<file path="config.mk">
export PLATFORM = asap7
export DESIGN_NAME = multicycle_controller
export DESIGN_NICKNAME = d
export VERILOG_FILES = /design/src/rtl/multicycle_controller.sv
export SDC_FILE = /design/constraint.sdc
export NUM_CORES = 1
export LEC_CHECK = 0
export ABC_AREA = 1
export BUFFER_PORTS_ARGS = -buffer_cell BUFx2_ASAP7_75t_R
export CAP_MARGIN = 30
export CORE_ASPECT_RATIO = 1.75
export CORE_UTILIZATION = 56
export CORNER = BC
export DETAILED_ROUTE_END_ITERATION = 12
export PLACE_DENSITY = 0.85
export SLEW_MARGIN = 20
export SYNTH_ARGS = -nofsm -noshare
export SYNTH_HDL_FRONTEND = slang
export SYNTH_SLANG_ARGS = --single-unit
export TNS_END_PERCENT = 10
</file>
<file path="constraint.sdc">
# times in ps, capacitances in fF
create_clock -name clk_i -period 331 [get_ports clk_i]
set_clock_uncertainty 15 [all_clocks]
set_input_delay 16.55 -clock clk_i [delete_from_list [all_inputs] [get_ports clk_i]]
set_output_delay 16.55 -clock clk_i [all_outputs]
set_load 10 [all_outputs]
</file>
<file path="src/rtl/multicycle_controller.sv">
`default_nettype none
// +--------------------------------------------------------------------------+
// | Module      : multicycle_controller                                      |
// | Description : Multi-cycle main control FSM for the RV32 core. Sequences  |
// |               each instruction through fetch / decode / execute /        |
// |               memory / writeback, waits on a ready handshake to the      |
// |               shared instruction/data memory, traps on an illegal        |
// |               opcode or on a memory timeout, and drives the datapath     |
// |               mux selects and write strobes.                             |
// | Option      : CTRL_JUMP_EN - when defined, JAL (1101111) is executed     |
// |               through the JAL state; otherwise it traps as illegal.      |
// | Ports       : clk_i, rst_ni (async, active low), opcode_i[6:0],          |
// |               mem_ready_i  -> mem_req_o, mem_we_o, adr_src_o, ir_we_o,   |
// |               pc_we_o, alu_src_a_o[1:0], alu_src_b_o[1:0],               |
// |               alu_op_o[ALU_OP_W-1:0], result_src_o[1:0], reg_write_o,    |
// |               branch_o, retire_o, illegal_o, mem_err_o,                  |
// |               state_o[STATE_W-1:0]                                       |
// | Revision    : 1.0 - initial release                                      |
// +--------------------------------------------------------------------------+
module multicycle_controller #(
  parameter int ALU_OP_W    = 2,
  parameter int MEM_TIMEOUT = 16,
  parameter int STATE_W     = 4
) (
  input  logic                clk_i,
  input  logic                rst_ni,
  input  logic [6:0]          opcode_i,
  input  logic                mem_ready_i,
  output logic                mem_req_o,
  output logic                mem_we_o,
  output logic                adr_src_o,
  output logic                ir_we_o,
  output logic                pc_we_o,
  output logic [1:0]          alu_src_a_o,
  output logic [1:0]          alu_src_b_o,
  output logic [ALU_OP_W-1:0] alu_op_o,
  output logic [1:0]          result_src_o,
  output logic                reg_write_o,
  output logic                branch_o,
  output logic                retire_o,
  output logic                illegal_o,
  output logic                mem_err_o,
  output logic [STATE_W-1:0]  state_o
);

  typedef enum logic [3:0] {
    S_FETCH   = 4'd0,
    S_DECODE  = 4'd1,
    S_MEM_ADR = 4'd2,
    S_MEM_RD  = 4'd3,
    S_MEM_WB  = 4'd4,
    S_MEM_WR  = 4'd5,
    S_EXEC_R  = 4'd6,
    S_EXEC_I  = 4'd7,
    S_ALU_WB  = 4'd8,
    S_BRANCH  = 4'd9,
    S_JAL     = 4'd10,
    S_TRAP    = 4'd15
  } state_e;

  localparam logic [6:0] OP_LOAD   = 7'b0000011;
  localparam logic [6:0] OP_STORE  = 7'b0100011;
  localparam logic [6:0] OP_RTYPE  = 7'b0110011;
  localparam logic [6:0] OP_ITYPE  = 7'b0010011;
  localparam logic [6:0] OP_BRANCH = 7'b1100011;
  localparam logic [6:0] OP_JAL    = 7'b1101111;

  // Counter only has to reach MEM_TIMEOUT-1.
  localparam int CNT_W    = (MEM_TIMEOUT > 2) ? $clog2(MEM_TIMEOUT) : 1;
  localparam int TO_LIMIT = (MEM_TIMEOUT > 0) ? (MEM_TIMEOUT - 1) : 0;

  state_e           state_q, state_d;
  logic [CNT_W-1:0] cnt_q, cnt_d;
  logic             illegal_q, illegal_d;
  logic             mem_err_q, mem_err_d;

  logic             waiting;
  logic             cnt_at_limit;
  logic             timeout_hit;
  logic             entering_wait;

  // States that hold a memory request open and wait on mem_ready_i.
  assign waiting = (state_q == S_FETCH) || (state_q == S_MEM_RD) || (state_q == S_MEM_WR);
  assign cnt_at_limit = (cnt_q == CNT_W'(TO_LIMIT));
  // A ready on the final allowed cycle completes normally.
  assign timeout_hit = (MEM_TIMEOUT != 0) && waiting && !mem_ready_i && cnt_at_limit;

  // ---------------------------------------------------------------- next state
  always_comb begin
    state_d   = state_q;
    illegal_d = illegal_q;
    mem_err_d = mem_err_q;

    case (state_q)
      S_FETCH:   if (mem_ready_i) state_d = S_DECODE;
      S_DECODE: begin
        case (opcode_i)
          OP_LOAD, OP_STORE: state_d = S_MEM_ADR;
          OP_RTYPE:          state_d = S_EXEC_R;
          OP_ITYPE:          state_d = S_EXEC_I;
          OP_BRANCH:         state_d = S_BRANCH;
`ifdef CTRL_JUMP_EN
          OP_JAL:            state_d = S_JAL;
`endif
          default: begin
            state_d   = S_TRAP;
            illegal_d = 1'b1;
          end
        endcase
      end
      S_MEM_ADR: state_d = (opcode_i == OP_LOAD) ? S_MEM_RD : S_MEM_WR;
      S_MEM_RD:  if (mem_ready_i) state_d = S_MEM_WB;
      S_MEM_WB:  state_d = S_FETCH;
      S_MEM_WR:  if (mem_ready_i) state_d = S_FETCH;
      S_EXEC_R:  state_d = S_ALU_WB;
      S_EXEC_I:  state_d = S_ALU_WB;
      S_ALU_WB:  state_d = S_FETCH;
      S_BRANCH:  state_d = S_FETCH;
`ifdef CTRL_JUMP_EN
      S_JAL:     state_d = S_ALU_WB;
`endif
      default:   state_d = S_TRAP;  // TRAP is absorbing; unused codes fall into it
    endcase

    if (timeout_hit) begin
      state_d   = S_TRAP;
      mem_err_d = 1'b1;
    end
  end

  // ---------------------------------------------------------- timeout counter
  assign entering_wait = (state_d != state_q) &&
                         ((state_d == S_FETCH) || (state_d == S_MEM_RD) || (state_d == S_MEM_WR));

  always_comb begin
    cnt_d = cnt_q;
    if (entering_wait) begin
      cnt_d = '0;
    end else if (waiting && !mem_ready_i && !cnt_at_limit) begin
      cnt_d = cnt_q + CNT_W'(1);
    end
  end

  // ------------------------------------------------------------------ state
  always_ff @(posedge clk_i or negedge rst_ni) begin
    if (!rst_ni) begin
      state_q   <= S_FETCH;
      cnt_q     <= '0;
      illegal_q <= 1'b0;
      mem_err_q <= 1'b0;
    end else begin
      state_q   <= state_d;
      cnt_q     <= cnt_d;
      illegal_q <= illegal_d;
      mem_err_q <= mem_err_d;
    end
  end

  // ---------------------------------------------------------- output decode
  logic                mem_req, mem_we, adr_src, ir_we, pc_we;
  logic [1:0]          alu_src_a, alu_src_b, result_src;
  logic [ALU_OP_W-1:0] alu_op;
  logic                reg_write, branch, retire;

  always_comb begin
    mem_req    = 1'b0;
    mem_we     = 1'b0;
    adr_src    = 1'b0;
    ir_we      = 1'b0;
    pc_we      = 1'b0;
    alu_src_a  = 2'b00;
    alu_src_b  = 2'b00;
    alu_op     = '0;
    result_src = 2'b00;
    reg_write  = 1'b0;
    branch     = 1'b0;
    retire     = 1'b0;

    case (state_q)
      S_FETCH: begin
        mem_req    = 1'b1;
        alu_src_b  = 2'b10;
        result_src = 2'b10;
        ir_we      = mem_ready_i;
        pc_we      = mem_ready_i;  // PC <= PC+4 as the instruction lands
      end
      S_DECODE: begin
        alu_src_a = 2'b01;
        alu_src_b = 2'b01;
      end
      S_MEM_ADR: begin
        alu_src_a = 2'b10;
        alu_src_b = 2'b01;
      end
      S_MEM_RD: begin
        mem_req = 1'b1;
        adr_src = 1'b1;
      end
      S_MEM_WB: begin
        result_src = 2'b01;
        reg_write  = 1'b1;
        retire     = 1'b1;
      end
      S_MEM_WR: begin
        mem_req = 1'b1;
        mem_we  = 1'b1;
        adr_src = 1'b1;
        retire  = mem_ready_i;
      end
      S_EXEC_R: begin
        alu_src_a = 2'b10;
        alu_op    = ALU_OP_W'(2'b10);
      end
      S_EXEC_I: begin
        alu_src_a = 2'b10;
        alu_src_b = 2'b01;
        alu_op    = ALU_OP_W'(2'b11);
      end
      S_ALU_WB: begin
        reg_write = 1'b1;
        retire    = 1'b1;
      end
      S_BRANCH: begin
        alu_src_a = 2'b10;
        alu_op    = ALU_OP_W'(2'b01);
        branch    = 1'b1;
        retire    = 1'b1;
      end
`ifdef CTRL_JUMP_EN
      S_JAL: begin
        // PC <= branch target from DECODE; ALU-out <= oldPC+4 for the link write.
        alu_src_a = 2'b01;
        alu_src_b = 2'b10;
        pc_we     = 1'b1;
      end
`endif
      default: ;
    endcase
  end

  // The FSM resets to FETCH, which would otherwise request memory while
  // reset is still held, so the strobes are qualified by rst_ni directly.
  assign mem_req_o    = mem_req   & rst_ni;
  assign mem_we_o     = mem_we    & rst_ni;
  assign ir_we_o      = ir_we     & rst_ni;
  assign pc_we_o      = pc_we     & rst_ni;
  assign reg_write_o  = reg_write & rst_ni;
  assign branch_o     = branch    & rst_ni;
  assign retire_o     = retire    & rst_ni;
  assign adr_src_o    = adr_src;
  assign alu_src_a_o  = alu_src_a;
  assign alu_src_b_o  = alu_src_b;
  assign alu_op_o     = alu_op;
  assign result_src_o = result_src;
  assign illegal_o    = illegal_q;
  assign mem_err_o    = mem_err_q;
  assign state_o      = STATE_W'(state_q);

endmodule
`default_nettype wire
</file>
======== Word-level counts from Yosys, hierarchy flattened ========
Cells that the tools add are included.
storage, ports and cells
  input port bits ......................... 10
  word-level logic and storage cells ...... 73
  output and inout bits ................... 22
  register bits ........................... 10
operators by class
  $add $sub $neg .......................... 1
  mux-type cells .......................... 20
  bitwise logic cells ..................... 7
  reductions and logical operators ........ 23
  eq/ne operators ......................... 18
operators by type and width
  cell                                                                   count
  4-bit case mux with 7 select lines                                     1
  4-bit 2-to-1 mux                                                       6
  4-bit by 3-bit equality test with 1-bit output, second input constant  5
  4-bit case mux with 4 select lines                                     1
  7-bit by 6-bit equality test with 1-bit output, second input constant  2
  4-bit by 2-bit equality test with 1-bit output, second input constant  3
  4-bit equality test, second input constant                             3
  2-bit case mux with 2 select lines                                     3
  3-bit OR reduction                                                     3
  4-bit zero test                                                        2
  2-bit OR reduction                                                     4
  7-bit by 2-bit equality test with 1-bit output, second input constant  1
  7-bit by 5-bit equality test with 1-bit output, second input constant  1
  7-bit equality test, second input constant                             1
  1-bit bitwise AND                                                      6
  1-bit 2-to-1 mux                                                       6
  2-bit case mux with 3 select lines                                     1
  5-bit OR reduction                                                     1
  4-bit by 1-bit adder with 4-bit output, second input constant          1
  4-bit by 1-bit equality test with 1-bit output, second input constant  1
  1-bit logical AND                                                      4
  1-bit logical OR                                                       4
  4-bit != test                                                          1
  4-bit OR reduction                                                     1
  6 further kinds                                                        7

======== Longest topological paths before layout ========
  depth in word-level cells ............... 11
  depth in mapped cells ................... 15
  mapped depth without buffers ............ 14

======== Worst setup path before layout ========
No wires, ideal clock.
  path kind ............................... reg2reg
  start point ............................. reg state_q[3] (netlist: state_o[3])
  end point ............................... reg cnt_q[0]
  arrival ................................. 271.4 ps
  path slack .............................. 29.7 ps
  data required time ...................... 301.0 ps
  buffers on the path ..................... 0
  cell stages (with the launch flop) ...... 13
  period minus slack after synthesis ...... 301.3 ps
  library setup time ...................... 15.0 ps
  path through ............................ DFFASRHQNx1 > INVx3 > NOR2x2 > NAND2x2 > NAND2x2 > OAI21x1 > NAND2x2 > NOR2x2 > NOR2x1 > OAI21x1 > NOR2x2 > XOR2x1 > NOR2x2
on the way
  cells in the longest elaborated chain, start to end .. 11
  elaborated cells on any way between the ends .. 31
  those cells by class .................... 12 x eq/ne; 6 x mux; 13 x reduce/logical
ends and longest elaborated chain
  item                                                                         RTL line  RTL
  from (decl)                                                                  72        state_e state_q, state_d;
  from (signal assigned)                                                       152       state_q <= state_d;
  branches (longest 11 deep; another with 4-bit case mux with 7 select lines)  n/a
  to (signal assigned)                                                         153       cnt_q <= cnt_d;
  to (decl)                                                                    73        logic [CNT_W-1:0] cnt_q, cnt_d;
Parallel ways; which one is timed is not known.
A chain may end at the register's enable or synchronous reset.

======== Worst setup path after layout ========
  start point ............................. reg state_q[0] (netlist: state_o[0])
  end point ............................... reg cnt_q[3]
The elaborated chain is that of the path after synthesis.

==> out/metrics.yaml <==
yosys:
  synth_top_area_cell: "DFFASRHQNx1"
  ys_types: 30
  synth_seq_area_share: 0.190
  ys_seq_elements: 10
  synth_area_sq_um: 19.9
  yosys_warnings: 1
  synth.avg_cell_area_sq_um: 0.122
  synth_top_area_frac: 0.190
  syn_inst: 164
  synthTopCellsByArea: "DFFASRHQNx1 (19%), NOR2x2 (9.5%), NAND2x1 (8.8%), NAND2x2 (8.8%), NAND3x1 (7.2%)"
global_routing:
  grt_pass1_vias: 1408
  grt_usage: 0.0744
  grt_overflow: 0
  grt_pass1_wl_um: 619
  grt_max_degree: 11
layout:
  nets: 216
  area_growth_pct: 19.2
  final_cells: 260
  num_antenna_cells: 0
  n_fill_cell: 188
  multiInputGateArea_sq_um: 13.4
  drive_gt1_frac: 0.387
  utilization: 0.701
  regArea_sq_um: 3.79
placed_design:
  dpl.hpwl_um: 339
  gp_congestion: 0.553
  dpl.cell_count: 255
  post-place-ws_ps: 29.6
  io_buffer_count: 31
cts:
  path_clk_slew_ps: 14
  numCtsBuffers: 3
  cts.path.max_buffers: 2
  cts_resized: 0
  cts_tree: "done"
  clock-sinks: 10
  root_buffer: "BUFx2"
  insertion_delay_ps: 29
  htree_levels: 1
critical_path:
  crit_buf_inv: 1
  cp-start-kind: "flop"
  cp_common_cell: "NAND2x2"
  cp-end-kind: "flop"
  slowest_delay_ps: 73
  crit_required_ps: 331
  crit_family: "simple AND/OR/NAND/NOR gates"
  worstPathCellList: "NOR2x1 > NAND2x2 > NAND2x2 > OAI21x1 > NAND2x2 > NOR2x2 > NOR2x1 > OAI21x1 > NOR2x2 > INVx4 > NAND2x1 > NAND2x2"
  cp_slowest_cell: "DFFASRHQNx1"
  path_class: "flop to flop"
  crit_fanout: 5
  arrival_ps: 305
sta:
  rsz0062_at_grt: "no"
  tightest_slew_ps: 80.6
  setup_viol: 0
  period_share: 0.920
  max-slew-margin-rel: 0.748
  timing.fmax_ghz: 3.28
  setup_tns_ps: 0
  period_needed_ps: 304
  hold_viol: 0
  fin_ws_ps: 26.5
  finalMaxSlewViolations: 0
power:
  ir_drop_uv: 731
  p_leak_nw: 15.4
  p_total_uw: 72.5
  power-per-cell-area_nw_per_um2: 3050
die:
  fp.dieH_um: 9.89
  dieArea_sq_um: 64.4
  rows: 28
  core_region_area_sq_um: 33.9
  ios: 32
  die_w_um: 6.51
  initial_core_util: 0.588
drt:
  drc_errors: 0
  drt_wl_total_um: 379
  wl_per_cell_um: 1.46
  final_antenna_net_count: 0
  vias: 1416
  first_pass_iters: 2
  route.m3.wl_um: 228
  drt_iter0_drc: 33
  m4WireLength_um: 19
  wl_m2_um: 111
  avgViaCountPerCell: 5.45
worst_hold_path:
  hold_path_class: "input port to async pin"
run:
  drv_cap: 0
status:
  status: "finished, final reports clean"
-- area by class of cell --
cell class	instances	area share
multi-input cells	115	0.565
well taps	56	0.0687
clock buffers	3	0.00920
flip-flops and latches	10	0.160
inverters	32	0.0742
repair buffers	34	0.105
tie cells	10	0.0184
-- path summary, 6_finish.rpt --
kind / startpoint / end / slack, ps / cells after the start
min in group clk_i: opcode_i[6] / state_o[1]$_DFF_PN0_ / 3 / 4
hold / removal: rst_ni / mem_err_o$_DFFE_PN0P_ / 3 / 3
setup reg to reg: state_o[0]$_DFF_PN0_ / cnt_q[3]$_DFFE_PN0P_ / 27 / 12
max in group asynchronous: rst_ni / cnt_q[3]$_DFFE_PN0P_ / 285 / 3
hold reg to reg: illegal_o$_DFFE_PN0P_ / illegal_o$_DFFE_PN0P_ / 23 / 1
setup / recovery: state_o[0]$_DFF_PN0_ / cnt_q[3]$_DFFE_PN0P_ / 27 / 12
-- cell usage after synthesis (all sizes together) --
| cell type | number |
|---|---|
| INV | 32 |
| NAND2 | 32 |
| NOR2 | 29 |
| OAI21 | 11 |
| DFFASRHQN | 10 |
| AOI21 | 9 |
| NAND3 | 9 |
| BUF | 6 |
| AND2 | 5 |
| AND3 | 5 |
| AO21 | 3 |
| NOR3 | 3 |
| XOR2 | 3 |
| OR3 | 2 |
| AO22 | 1 |
| AOI211 | 1 |
| OA211 | 1 |
| OA21 | 1 |
| TIEHI | 1 |
-- what timing repair did --
action                    4_1_cts  5_1_grt
setup buffers                   0        0
hold endpoints to repair       10        0
hold buffers                    2        0
-- per-stage QoR --
stage          cell area (sq um)  hold slack [ps]
2_1_floorplan               20.3            -15.4
4_1_cts                     23.8             2.40
3_3_place_gp                23.4             6.11
6_report                    23.8             2.67
3_5_place_dp                23.4             6.07
5_1_grt                     23.8             3.18
-- cells by family (layout without fill, tap and decap cells) --
family                    count (synthesis)  after routing  share of synthesized area
and+or+nand+nor                          85             85                      0.492
buffers and inverters                    38             69                      0.134
AOI/OAI and AO/OA                        27             27                      0.157
DFF                                      10             10                      0.190
xor gates and xnor gates                  3              3                     0.0249
other                                     1             10                    0.00219
-- flip-flops by register name (all words and copies together), names as in the netlist --
| register | count |
|---|---|
| cnt_q | 4 |
| illegal_o | 1 |
| state_o | 4 |
| mem_err_o | 1 |
-- worst reg2reg max path: cells and delay by family (launching register included) --
family | cells | stage delay, ps
AO/OA/AOI/OAI | 2 | 39
AND/OR/NAND/NOR | 9 | 151
buffers and inverters | 1 | 13
flip-flops | 1 | 73
-- per-layer routing --
layer | up-vias | global-route usage | part of all wire
M7 | - | 0 | 0
M6 | 0 | 0 | 0
M5 | 0 | 0.0295 | 0.053
M4 | 27 | 0.0138 | 0.050
M3 | 61 | 0.185 | 0.60
M2 | 758 | 0.123 | 0.29
M1 | 570 | - | -
-- cell usage in the layout, fill, tap and decap left out, types with 2 or more instances in the layout --
| cell type | netlist | final |
|---|---|---|
| NAND2x1 | 20 | 20 |
| AOI21x1 | 9 | 9 |
| AND2x2 | 5 | 5 |
| AO21x1 | 3 | 3 |
| INVx1 | 25 | 25 |
| INVx8 | 2 | 2 |
| TIEHIx1 | 1 | 10 |
| INVx3 | 2 | 2 |
| NAND3x1 | 9 | 9 |
| NOR2x2 | 13 | 13 |
| XOR2x2 | 2 | 2 |
| INVx4 | 2 | 2 |
| NOR2x1 | 16 | 16 |
| DFFASRHQNx1 | 10 | 10 |
| NAND2x2 | 12 | 12 |
| OAI21x1 | 11 | 11 |
| NOR3x1 | 3 | 3 |
| BUFx2 | 2 | 36 |
| AND3x1 | 5 | 5 |
-- report_power, final --
part	total (mW)	switching [mW]	internal, mW	leakage (nW)
logic	0.0107	0.00737	0.00334	14.1
registers	0.0346	0	0.0346	1.21
clock network	0.0272	0.0150	0.0122	0.130
total	0.0725	0.0224	0.0501	15.4
Note: power is estimated with default switching activity, not from simulation.
